## config.mk

```make
export PLATFORM = asap7
export DESIGN_NAME = mdu_iter
export DESIGN_NICKNAME = d
export VERILOG_FILES = /design/src/rtl/mdu_iter_pkg.sv /design/src/rtl/mdu_iter_signfix.sv /design/src/rtl/mdu_iter.sv
export SDC_FILE = /design/constraint.sdc
export NUM_CORES = 1
export LEC_CHECK = 0
export ABC_AREA = 1
export BUFFER_PORTS_ARGS = -buffer_cell BUFx2_ASAP7_75t_R
export CAP_MARGIN = 20
export CORE_MARGIN = 0.75
export CORE_UTILIZATION = 60
export CORNER = WC
export DETAILED_ROUTE_END_ITERATION = 7
export PLACE_DENSITY = 0.8
export SLEW_MARGIN = 10
export SYNTH_ARGS = -nofsm -noshare
export SYNTH_HDL_FRONTEND = slang
export SYNTH_SLANG_ARGS = --single-unit
```

## constraint.sdc

```tcl
# times in ps, capacitances in fF
create_clock -name i_clk -period 1124 [get_ports i_clk]
set_input_delay 0 -clock i_clk [delete_from_list [all_inputs] [get_ports i_clk]]
set_output_delay 0 -clock i_clk [all_outputs]
set_load 2 [all_outputs]
```

## src/rtl/mdu_iter_pkg.sv

```systemverilog
// Shared definitions for the iterative multiply/divide unit:
// op encodings (RV32M funct3), FSM state enum and default width.
package mdu_iter_pkg;

  localparam int MDU_XLEN = 32;

  typedef enum logic [2:0] {
    MDU_MUL    = 3'b000,
    MDU_MULH   = 3'b001,
    MDU_MULHSU = 3'b010,
    MDU_MULHU  = 3'b011,
    MDU_DIV    = 3'b100,
    MDU_DIVU   = 3'b101,
    MDU_REM    = 3'b110,
    MDU_REMU   = 3'b111
  } mdu_op_e;

  typedef enum logic [1:0] {
    IDLE,
    CALC,
    FIX,
    DONE
  } mdu_state_e;

  // Divide family is identified by funct3[2].
  function automatic logic mdu_is_div(input mdu_op_e op);
    return op[2];
  endfunction

endpackage

```

## src/rtl/mdu_iter_signfix.sv

```systemverilog
// Combinational two's-complement conditional negation.
// Ports: i_a/i_b values, i_neg_a/i_neg_b per-value negate, i_wide
// treats {i_a,i_b} as one 2W value negated by i_neg_a; o_a/o_b results.
module mdu_signfix #(
  parameter int W = 32
) (
  input  logic [W-1:0] i_a,
  input  logic [W-1:0] i_b,
  input  logic         i_neg_a,
  input  logic         i_neg_b,
  input  logic         i_wide,
  output logic [W-1:0] o_a,
  output logic [W-1:0] o_b
);

  logic [2*W-1:0] w_cat;
  logic [2*W-1:0] w_cat_n;
  logic [W-1:0]   w_a_n;
  logic [W-1:0]   w_b_n;

  assign w_cat   = {i_a, i_b};
  assign w_cat_n = ~w_cat + {{(2*W-1){1'b0}}, 1'b1};
  assign w_a_n   = ~i_a + {{(W-1){1'b0}}, 1'b1};
  assign w_b_n   = ~i_b + {{(W-1){1'b0}}, 1'b1};

  always_comb begin
    o_a = i_a;
    o_b = i_b;
    if (i_wide) begin
      if (i_neg_a) begin
        {o_a, o_b} = w_cat_n;
      end
    end else begin
      if (i_neg_a) o_a = w_a_n;
      if (i_neg_b) o_b = w_b_n;
    end
  end

endmodule

```

## src/rtl/mdu_iter.sv

```systemverilog
// Iterative RV32M multiply/divide unit: radix-2 shift-add multiply and
// restoring divide, fixed XLEN+2 edge latency from accept to done.
// Ports: i_clk, i_rst (sync, active-high), i_start, i_op (funct3),
// i_src1, i_src2; o_busy, o_done (1-cycle pulse), o_result.
module mdu_iter
  import mdu_iter_pkg::*;
#(
  parameter int XLEN  = MDU_XLEN,
  parameter int CNT_W = $clog2(XLEN)
) (
  input  logic            i_clk,
  input  logic            i_rst,
  input  logic            i_start,
  input  logic [2:0]      i_op,
  input  logic [XLEN-1:0] i_src1,
  input  logic [XLEN-1:0] i_src2,
  output logic            o_busy,
  output logic            o_done,
  output logic [XLEN-1:0] o_result
);

  mdu_state_e        r_state;
  mdu_op_e           r_op;
  logic [CNT_W-1:0]  r_cnt;
  logic [XLEN-1:0]   r_a;
  logic [XLEN-1:0]   r_b;
  logic [2*XLEN-1:0] r_prod;
  logic [XLEN-1:0]   r_quo;
  logic [XLEN-1:0]   r_rem;
  logic              r_neg_a;
  logic              r_neg_b;
  logic [XLEN-1:0]   r_fix;
  logic              r_busy;
  logic              r_done;
  logic [XLEN-1:0]   r_result;

  mdu_op_e           w_op;
  logic              w_s1s;
  logic              w_s2s;
  logic              w_n1;
  logic              w_n2;
  logic [XLEN-1:0]   w_mag1;
  logic [XLEN-1:0]   w_mag2;
  logic [XLEN:0]     w_shift;
  logic              w_ge;
  logic [XLEN-1:0]   w_sub;
  logic [2*XLEN-1:0] w_addend;
  logic              w_div;
  logic [XLEN-1:0]   w_fa;
  logic [XLEN-1:0]   w_fb;
  logic [XLEN-1:0]   w_sel;

  assign w_op = mdu_op_e'(i_op);

  always_comb begin
    w_s1s = 1'b0;
    w_s2s = 1'b0;
    case (w_op)
      MDU_MULH, MDU_DIV, MDU_REM: begin
        w_s1s = 1'b1;
        w_s2s = 1'b1;
      end
      MDU_MULHSU: w_s1s = 1'b1;
      default: ;
    endcase
  end

  assign w_n1 = w_s1s & i_src1[XLEN-1];
  assign w_n2 = w_s2s & i_src2[XLEN-1];

  mdu_signfix #(.W(XLEN)) u_in (
    .i_a     (i_src1),
    .i_b     (i_src2),
    .i_neg_a (w_n1),
    .i_neg_b (w_n2),
    .i_wide  (1'b0),
    .o_a     (w_mag1),
    .o_b     (w_mag2)
  );

  // Restoring divide step: shift in next dividend bit, subtract if it fits.
  assign w_shift = {r_rem, r_a[r_cnt]};
  assign w_ge    = w_shift >= {1'b0, r_b};
  assign w_sub   = w_shift[XLEN-1:0] - r_b;

  // MSB-first shift-add multiply step.
  assign w_addend = r_b[r_cnt] ? {{XLEN{1'b0}}, r_a} : '0;

  assign w_div = mdu_is_div(r_op);

  mdu_signfix #(.W(XLEN)) u_out (
    .i_a     (w_div ? r_quo : r_prod[2*XLEN-1:XLEN]),
    .i_b     (w_div ? r_rem : r_prod[XLEN-1:0]),
    .i_neg_a (r_neg_a),
    .i_neg_b (r_neg_b),
    .i_wide  (~w_div),
    .o_a     (w_fa),
    .o_b     (w_fb)
  );

  assign w_sel = (r_op == MDU_MUL || r_op == MDU_REM || r_op == MDU_REMU)
               ? w_fb : w_fa;

  always_ff @(posedge i_clk) begin
    if (i_rst) begin
      r_state  <= IDLE;
      r_op     <= MDU_MUL;
      r_cnt    <= '0;
      r_a      <= '0;
      r_b      <= '0;
      r_prod   <= '0;
      r_quo    <= '0;
      r_rem    <= '0;
      r_neg_a  <= 1'b0;
      r_neg_b  <= 1'b0;
      r_fix    <= '0;
      r_busy   <= 1'b0;
      r_done   <= 1'b0;
      r_result <= '0;
    end else begin
      r_done <= 1'b0;
      case (r_state)
        IDLE: begin
          if (i_start) begin
            r_op    <= w_op;
            r_a     <= w_mag1;
            r_b     <= w_mag2;
            r_cnt   <= CNT_W'(XLEN - 1);
            r_prod  <= '0;
            r_quo   <= '0;
            r_rem   <= '0;
            // Quotient sign is forced positive on divide-by-zero so the
            // all-ones result survives the fix-up.
            r_neg_a <= w_op[2] ? ((w_n1 ^ w_n2) & (|i_src2))
                               : (w_n1 ^ w_n2);
            r_neg_b <= w_n1;
            r_busy  <= 1'b1;
            r_state <= CALC;
          end
        end
        CALC: begin
          if (w_div) begin
            r_rem        <= w_ge ? w_sub : w_shift[XLEN-1:0];
            r_quo[r_cnt] <= w_ge;
          end else begin
            r_prod <= {r_prod[2*XLEN-2:0], 1'b0} + w_addend;
          end
          if (r_cnt == '0) begin
            r_state <= FIX;
          end else begin
            r_cnt <= r_cnt - 1'b1;
          end
        end
        FIX: begin
          r_fix   <= w_sel;
          r_state <= DONE;
        end
        DONE: begin
          r_result <= r_fix;
          r_done   <= 1'b1;
          r_busy   <= 1'b0;
          r_state  <= IDLE;
        end
        default: r_state <= IDLE;
      endcase
    end
  end

  assign o_busy   = r_busy;
  assign o_done   = r_done;
  assign o_result = r_result;

endmodule

```

== Word-level counts from Yosys, hierarchy flattened ==
Index checks and enable logic that the tools add are counted.

* Output and inout port bits: 34
* Input port bits: 70
* Logic and storage cells: 105
* Bits in registers: 270

* Reductions and logical operators: 17
* Equality and inequality tests: 14
* Add/sub/neg operators: 8
* Bitwise gates (word level): 9
* Mux-type cells: 40
* Magnitude comparators: 3

{| class="wikitable"
|+ Operators with widths
! cell !! number
|-
| $mux 32 || 16
|-
| $add 32x1->32 const B || 4
|-
| $mux 64 || 2
|-
| $not 32->32 || 4
|-
| $pmux 32 s2 || 2
|-
| $pmux 64 s2 || 1
|-
| $add 64x1->64 const B || 1
|-
| $add 64x32->64 || 1
|-
| $not 64->64 || 1
|-
| $ge 33x32->1 || 1
|-
| $bwmux 32 || 1
|-
| $reduce_or 32->1 || 1
|-
| $sub 32x32->32 || 1
|-
| $eq 3x3->1 const B || 4
|-
| $bmux 1 s5 || 2
|-
| $mux 5 || 2
|-
| $ne 2x2->1 const B || 5
|-
| $pmux 5 s2 || 1
|-
| $reduce_and 3->1 || 3
|-
| $mux 1 || 8
|-
| $pmux 2 s4 || 1
|-
| $lt 5x6->1 const B || 1
|-
| $reduce_and 2->1 || 3
|-
| $demux 1 s5 || 1
|-
| other kinds (18) || 24
|}

== Logic depth before layout (Yosys ltp) ==
Gate-level depths: netlist of the first run.

* Depth after elaboration: 7
* Mapped depth: 23
* Mapped depth without buffers: 22

== By module ==
A second synthesis of the first run with hierarchy kept.

* Cell total of the unflattened synthesis: 3691
* Area total of the unflattened synthesis: 407.788 um^2

{| class="wikitable"
|+ By module, submodules not included
! module !! sequential area each (um^2) !! times used !! area each (um^2) !! cells each
|-
| mdu_iter || 78.732 || 1 || 318.004 || 2799
|-
| mdu_signfix || 0.000 || 2 || 44.892 || 446
|}

== Worst setup path after synthesis of the first run ==
Ideal clock, no wire load.

* Path kind: reg-to-reg
* From: register r_cnt[0]
* To: register r_rem[26]
* Slack: 276.3 ps
* Library setup time: 29.9 ps
* Arrival: 817.8 ps
* Data required time: 1094.1 ps
* Path buffers: 2
* Cell stages (with the launch flop): 23
* Clock period less this slack: 847.7 ps
* Cells stage by stage: DFFHQNx1 > BUFx6f > NOR2x1 > BUFx3 > AOI22x1 > NAND2x1 > OAI21x1 > OAI21x1 > NOR2x1 > NAND2x1 > FAx1 > NOR2x1 > OA21x2 > AND2x2 > OAI22x1 > OR4x1 > AOI21x1 > NOR2x1 > OA21x2 > XOR2x2 > NAND2x1 > NAND2x1 > AOI21x1

* Cells in the longest elaborated chain, start to end: 6
* Elaborated cells on any way between the ends: 7
* Classes of those cells: add/sub (1); order compare (1); mux (5)

{| class="wikitable"
|+ RTL lines
! element !! line !! source
|-
| start: declaration || mdu_iter.sv:24 || <nowiki>logic [CNT_W-1:0] r_cnt;</nowiki>
|-
| start signal: assignment || mdu_iter.sv:128 || <nowiki>r_cnt <= CNT_W'(XLEN - 1);</nowiki>
|-
| start signal: assignment || mdu_iter.sv:151 || <nowiki>r_cnt <= r_cnt - 1'b1;</nowiki>
|-
| $bmux 1 s5 * || mdu_iter.sv:82 || <nowiki>assign w_shift = {r_rem, r_a[r_cnt]};</nowiki>
|-
| $mux 1 (not written as such) * || mdu_iter.sv:82 ||
|-
| $sub 32x32->32 or $ge 33x32->1 (tied branches) || mdu_iter.sv:84, mdu_iter.sv:83 ||
|-
| $mux 32 * || mdu_iter.sv:143 || <nowiki>r_rem <= w_ge ? w_sub : w_shift[XLEN-1:0];</nowiki>
|-
| $mux 32 * || mdu_iter.sv:142 || <nowiki>if (w_div) begin</nowiki>
|-
| $pmux 32 s2 * || mdu_iter.sv:122 || <nowiki>case (r_state)</nowiki>
|-
| end signal: assignment || mdu_iter.sv:143 ||
|-
| end: declaration || mdu_iter.sv:29 || <nowiki>logic [XLEN-1:0] r_rem;</nowiki>
|}

Every way passes the cells marked *; elsewhere a longest branch is shown, timed or not. The select of a mux whose other input is x is not followed.
A chain may end at the register's enable or synchronous reset.

== Worst setup path in the final report of the first run ==
* From: register r_cnt[1]
* To: register r_rem[26]

Same word-level chain as after synthesis.

==> results of run 1 <==
[synthesized netlist by cell type, drive strengths merged]
master / instances / area share (%)
AND2: 238 / 5.5
AND3: 145 / 3.4
AND4: 22 / 0.59
AND5: 16 / 0.49
AO21: 246 / 5.7
AO22: 33 / 1.1
AO221: 17 / 0.66
AO31: 1 / 0.062
AO32: 7 / 0.22
AOI21: 313 / 9.7
AOI211: 9 / 0.42
AOI22: 16 / 0.62
AOI221: 11 / 0.59
BUF: 149 / 3.1
DFFHQN: 270 / 21
FA: 2 / 0.11
INV: 495 / 5.8
MAJ: 2 / 0.069
NAND2: 415 / 9.7
NAND3: 34 / 1.4
NOR2: 249 / 5.9
NOR3: 26 / 1.1
OA21: 236 / 6.4
OA211: 4 / 0.12
OAI21: 228 / 7.0
OAI22: 2 / 0.077
OR2: 15 / 0.35
OR3: 30 / 0.69
OR4: 8 / 0.22
OR5: 1 / 0.031
XNOR2: 67 / 2.8
XOR2: 123 / 5.2
[per-layer routing]
metal | up-vias | routed length [microns]
M1 | 11704 | -
M2 | 16424 | 3310
M3 | 2123 | 4930
M4 | 160 | 1150
M5 | 6 | 241
M6 | 0 | 4
M7 | - | 0
[cells by family (layout without fill, tap and decap cells)]
| logic type | after synthesis | after routing | synth area share [%] |
|---|---|---|---|
| AO/OA/AOI/OAI | 1123 | 1123 | 32.7 |
| XOR/XNOR | 190 | 190 | 8.06 |
| adder cells (fa/ha/maj) | 4 | 4 | 0.177 |
| buffers and inverters | 644 | 878 | 8.83 |
| flip-flops | 270 | 270 | 20.8 |
| AND/OR/NAND/NOR | 1199 | 1199 | 29.4 |
[how the worst max path moves through the flow]
stage                        start         to  slack [ps]
after CTS                 r_cnt[1]  r_rem[26]         109
after global routing      r_cnt[1]  r_rem[26]          66
after floorplan           r_cnt[0]  r_rem[26]         276
after detailed placement  r_cnt[1]  r_rem[26]         115
after global placement    r_cnt[1]  r_rem[26]         122
final                     r_cnt[1]  r_rem[26]          90
[worst max-delay path: cells and delay by family (launching register included)]
| family | cells | cell delay (ps) |
|---|---|---|
| adders and majority gates | 1 | 43 |
| xor gates and xnor gates | 1 | 41 |
| DFF | 1 | 154 |
| AOI/OAI and AO/OA | 8 | 247 |
| and+or+nand+nor | 10 | 448 |
| buffers and inverters | 1 | 66 |
[layout make-up]
type | count | area share [%]
clock buffer | 21 | 1.44
clock inverter | 8 | 0.438
inverter | 495 | 5.40
multi-input combinational | 2516 | 65.5
sequential | 270 | 19.4
tap | 184 | 1.32
timing repair buffer | 354 | 6.50
[sequential cells by signal, summed over array words and instances (netlist names), 2 cells and up]
| name | cells |
|---|---|
| r_fix | 32 |
| r_a | 32 |
| r_op | 3 |
| o_result | 32 |
| r_rem | 32 |
| r_quo | 32 |
| r_b | 32 |
| r_prod | 64 |
| r_cnt | 5 |
| r_state | 2 |
[stage by stage]
| stage | instances | instance area (sq um) | hold WS, ps | util, % | power (uW) |
|---|---|---|---|---|---|
| after floorplan | 3430 | 378 | 12.8 | - | 601 |
| after global placement | 3598 | 382 | 46.5 | 61.4 | 635 |
| after detailed placement | 3598 | 382 | 46.8 | 61.4 | 637 |
| after CTS | 3848 | 406 | 2.67 | 65.2 | 824 |
| after global routing | 3848 | 406 | 4.58 | 65.2 | 851 |
| final | 3848 | 406 | 8.07 | 65.2 | 831 |
[power groups by stage]
stage | registers (uW) | clock network, uW | logic, uW
2_1_floorplan | 266 | 0 | 334
3_5_place_dp | 275 | 0 | 363
6_report | 267 | 179 | 384
3_3_place_gp | 274 | 0 | 361
5_1_grt | 268 | 186 | 397
4_1_cts | 267 | 179 | 378
[cells in the final DEF (no fill, tap or decap), drive strengths merged, types with 30 or more instances in the layout]
cell type / instances
AND2: 238
AND3: 145
AO21: 246
AO22: 33
AOI21: 313
BUF: 375
DFFHQN: 270
INV: 499
NAND2: 415
NAND3: 34
NOR2: 249
OA21: 236
OAI21: 228
OR3: 30
XNOR2: 67
XOR2: 123
==> impl_results.md, run 1 <==
* Maximum number of pins on one net before global-route repair at 82
* Buffers on Ports at a little over 100
* Leakage power summed over all cells at between 5 and 6 uW
* Vias in the first global route at 26,814
* First-pass iteration count of the detailed router at 4
* Total clock sinks at 270
* Number of pins with negative max-slew slack in the final report at 0
* Logic depth of the worst register-to-register path at 21
* 1st-iter DRT viols at around 540
* Row count at 92
* Switching Fraction at 38.9%
* Clock Latency Late Sink at between 100 and 150 ps
* Synthesized flop and latch total at 270
* Worst-path maximum fanout at 16
* Critical register-to-register path endpoint: r_rem[26]
* Remaining routing DRC violations at 0
* GRT Util Overall at around 16%
* Wirelength, routed at 9.64 mm
* Synthesized net count at between 3,000 and 4,000
* Cell Pwr Density at between 2000 and 2500 nW/um^2
* Setup tns final at 0 ps
* Data required time of the critical path at 1221 ps
* Switching pwr at between 300 and 400 uW
* Worst Hold Path Cells at 5
* CP max stage delay at 154 ps
* Ys Warns at 1
* Area of the placeable core at about 620 sq um
* Area of combinational cells with multiple inputs at around 270 sq um
* Origin of the critical flop-to-flop path: r_cnt[1]
* Series of cell instances along the critical path: INVx3 -> NOR2x1 -> AOI22x1 -> AOI21x1 -> NOR2x1 -> OAI21x1 -> NOR2x1 -> NAND2x1 -> FAx1 -> NOR2x1 -> OA21x2 -> AND2x2 -> OAI22x1 -> OR4x1 -> AOI21x1 -> NOR2x1 -> OA21x2 -> XOR2x2 -> NAND2x1 -> NAND2x1 -> AOI21x1
* Result of the run: finished clean
* M3 track utilization from global routing at about a third
* Synthesized instance count at around 3,400
* Max Freq at 0.967 GHz
* # hold bufs at CTS at 221
* Crit-path slowest cell: DFFHQNx1_ASAP7_75t_R
* Syn avg cell area at between 0.1 and 0.15 sq um
* R2R setup slack at 90 ps
* Final hold violations at 0
* Share of layout cells above drive strength 1 at 30.1%
* Smallest setup slack after layout at 89.8 ps
* Number of setup buffers added after CTS at 0
* Worst hold start: i_src1[7]
* DP Wirelength at approximately 7.4 mm
* Final period util at between 90 and 100%
* Die height at 26.6 microns
* TritonCTS clock tree: built
* Clock power share at between 20% and 30%
* Starting density of the core at 60.7%
* Internal power at about 500 uW
* Antenna cell count at 0
* Share of power burned in registers at 32.2%
* Max-Cap Viols at 0
* Number of buffers created by CTS at 17
* Worst clock skew at 11.6 ps
* Setup crit start kind: register
* Global-route wire length before repair at 14.5 mm
* Antenna-violating nets left at 0
* Final-layout fill cell count at roughly 3,400
* Number of H-tree levels at 1
* Chip width at 26.6 microns
* Routing usage on M2 at 37.7%
* Gp weighted congestion at around 0.65
* RSZ-0062 raised after global routing: false
* Type of the tightest min-delay check: in2reg
* Die Outline Area at slightly above 700 sq um
* Clock transition at the registers of the reported paths at roughly 24 ps
* Combinational group share of total power at ~46%
* Largest buffer count on any clock path at 3
* Busiest metal layer after global routing: M2
* Average via count per standard cell at about 8
* Post-synthesis cell area at between 300 and 400 sq um
* Arr. time, crit path at 1132 ps
* Hold-critical path endpoint: r_a[7]
* Top-level I/O count at 104
* Most numerous cell on the critical path: NOR2x1_ASAP7_75t_R
* Root Buffer Master: BUFx8_ASAP7_75t_R
* Sort of element at the end of the critical path: register
* Count of distinct cell types in the synthesized netlist at 40
* Final-report setup violation count at 0
* Worst-Margin Slew at between 200 and 300 ps
* Total Nets Final at ~3,700
* Routed wire length per instance at roughly 2.5 microns
* Proportion of synthesized chip area in sequential cells at a little over a fifth
* Post-Place Setup Slack at around 110 ps
* Overall overflow remaining after global route at 0
* Worst setup path category: reg2reg
* Max-Slew Margin vs Limit at a little over a tenth
* M4 capacity usage during global routing at under 10%
* Reg area at 78.8 sq um
* Minimum clock period at between 1000 and 1500 ps
* Vias after detailed routing at 30,417
* Worst IR Drop VDD at 0.00122 V
* Synthesis-to-layout area growth at 7.41%
(Power assumes the default switching activity.)
==> inputs of run 2 (changes only) <==
- clock period: 1124 -> 995 ps (I/O delays scaled with it)
==> impl_results.md, run 2 (synthesis results as in run 1) <==
* Setup tns final at 0 ps (unchanged)
* Max-Slew Margin vs Limit at 19.0% (+8.1 points)
* Type of the tightest min-delay check: in2reg
* Number of pins with negative max-slew slack in the final report at 0 (unchanged)
* Overall overflow remaining after global route at 0 (unchanged)
* Most numerous cell on the critical path: OAI21x1_ASAP7_75t_R
* GRT Util Overall at 16.4% (+0.18 points)
* Routed wire length per instance at 2.52 microns (+0.53%)
* Result of the run: finished clean
* Area of the placeable core at 622 sq um (unchanged)
* Series of cell instances along the critical path: BUFx2 -> NOR2x1 -> OAI21x1 -> AOI21x1 -> NOR2x1 -> OAI21x1 -> BUFx3 -> OAI21x1 -> XOR2x2 -> NOR2x2 -> NAND2x2 -> INVx1 -> NAND2x1 -> INVx1 -> AOI21x1 -> OAI21x1 -> AND2x2 -> OAI21x1 -> NAND2x1 -> AOI21x1
* Row count at 92 (unchanged)
* Number of buffers created by CTS at 18 (+1)
* Maximum number of pins on one net before global-route repair at 72 (-12%)
* Setup crit start kind: register
* Largest buffer count on any clock path at 3 (unchanged)
* Arr. time, crit path at 1052 ps (-79 ps)
* Share of layout cells above drive strength 1 at 30.7% (+0.63 points)
* Antenna cell count at 0 (unchanged)
* Vias in the first global route at 27,081 (+1.0%)
* Top-level I/O count at 104 (unchanged)
* Starting density of the core at 60.7% (unchanged)
* Final hold violations at 0 (unchanged)
* Clock Latency Late Sink at 133 ps (+7 ps)
* Average via count per standard cell at 7.90 (-0.10%)
* Clock transition at the registers of the reported paths at 24 ps (about the same)
* Total power draw at 962 uW (+16%)
* Data required time of the critical path at 1088 ps (-134 ps)
* Leakage power summed over all cells at 5.19 uW (+1.4%)
* Crit-path slowest cell: DFFHQNx2_ASAP7_75t_R
* Wirelength, routed at 9.77 mm (+1.4%)
* Worst setup path category: reg2reg
* Die height at 26.6 microns (unchanged)
* Worst IR Drop VDD at 0.00144 V (+18%)
* Total clock sinks at 270 (unchanged)
* Global-route wire length before repair at 14.7 mm (+1.2%)
* Cell Pwr Density at 2350 nW/um^2 (+15%)
* Total Nets Final at 3,756 (+0.81%)
* Synthesis-to-layout area growth at 8.38%
* Number of flip-flops in the largest register at 64 (unchanged)
* M2 WL at 3.31 mm (-0.18%)
* Antenna-violating nets left at 0 (unchanged)
* RSZ-0062 raised after global routing: false
* Minimum clock period at 959 ps (-74.8 ps)
* Final-report setup violation count at 0 (unchanged)
* Worst-Margin Slew at 259 ps (-25.8 ps)
* Register with the most flip-flops: r_prod
* Commonest cells after routing, fill and taps aside: INVx1_ASAP7_75t_R, NAND2x1_ASAP7_75t_R, BUFx2_ASAP7_75t_R, AOI21x1_ASAP7_75t_R, DFFHQNx1_ASAP7_75t_R
* R2R setup slack at 36 ps (-54 ps)
* Root Buffer Master: BUFx8_ASAP7_75t_R
* Amount of wire on M4 after detailed routing at 1.21 mm (+5.5%)
* CP max stage delay at 116 ps (-39 ps)
* Gp weighted congestion at 0.664 (+1.9%)
* Commonest non-fill, non-tap cell in the layout: INVx1_ASAP7_75t_R
* DR top layer: M7
* Buffers on Ports at 103 (unchanged)
* First-pass iteration count of the detailed router at 4 (unchanged)
* Vias after detailed routing at 30,638 (+0.73%)
* Max-Cap Viols at 0 (unchanged)
* 1st-iter DRT viols at 612 (+14%)
* Chip width at 26.6 microns (unchanged)
* Remaining routing DRC violations at 0 (unchanged)
* TritonCTS clock tree: built
* Worst-path maximum fanout at 29 (+13)
* Die Outline Area at 707 sq um (unchanged)
* Number of H-tree levels at 1 (unchanged)
* DP Wirelength at 7.48 mm (+0.75%)
* M3 wirelength from detailed routing at 4.99 mm (+1.2%)
* Sort of element at the end of the critical path: register
* Number of setup buffers added after CTS at 0 (unchanged)
* Max Freq at 1.04 GHz (+7.8%)
* Worst clock skew at 17.8 ps (+6.20 ps)
* Final period util at 96.4% (+4.4 points)
[run 2: layout make-up]
cell class | instances | area (sq um)
sequential | 270 | 78.8
tap | 184 | 5.37
clock buffer | 22 | 6.50
clock inverter | 10 | 2.32
fill | 3302 | 213
multi-input combinational | 2516 | 266
timing repair buffer | 383 | 28.8
inverter | 495 | 21.9
[run 2: what timing repair did]
item	CTS	global route
hold endpoints to repair	100	0
endpoints found under the setup margin	0	3
hold buffers	236	0
[run 2: per-layer routing]
metal | vias to the layer above | global-route usage [%]
M7 | - | 0
M1 | 11767 | -
M4 | 188 | 2.97
M3 | 2179 | 35.2
M5 | 4 | 2.81
M6 | 2 | 0
M2 | 16498 | 38.0
[run 2: report_power, final]
group | internal (uW) | switching (uW) | leakage [uW]
clock network | 115 | 105 | 0.163
logic | 187 | 251 | 4.33
registers | 281 | 17.4 | 0.702
[run 2: per-stage QoR]
stage / cells / hold WS [ps] / cell area [sq um] / utilization [%] / worst slack, ps
4_1_cts: 3878 / 0.0950 / 409 / 65.8 / 24.7
3_5_place_dp: 3610 / 46.9 / 383 / 61.6 / 37.4
3_3_place_gp: 3610 / 46.5 / 383 / 61.6 / 54.1
6_report: 3880 / 3.80 / 410 / 65.8 / 35.6
2_1_floorplan: 3430 / 12.8 / 378 / - / 147
5_1_grt: 3880 / 2.67 / 410 / 65.8 / 5.50
[run 2: final timing paths]
check	startpoint	end	cells after the start
max reg2reg	r_cnt[0]	r_prod[63]	20
min reg2reg	r_fix[26]	o_result[26]	2
min	i_start	r_state[0]	5
max	r_cnt[0]	r_prod[63]	20
[run 2: worst max-delay path, delay by kind of cell, from the launching register on]
kind,cells,cell delay (ps)
buffers and inverters,4,246
flip-flops,1,116
AND/OR/NAND/NOR,7,211
AO/OA/AOI/OAI,8,256
XOR/XNOR,1,79
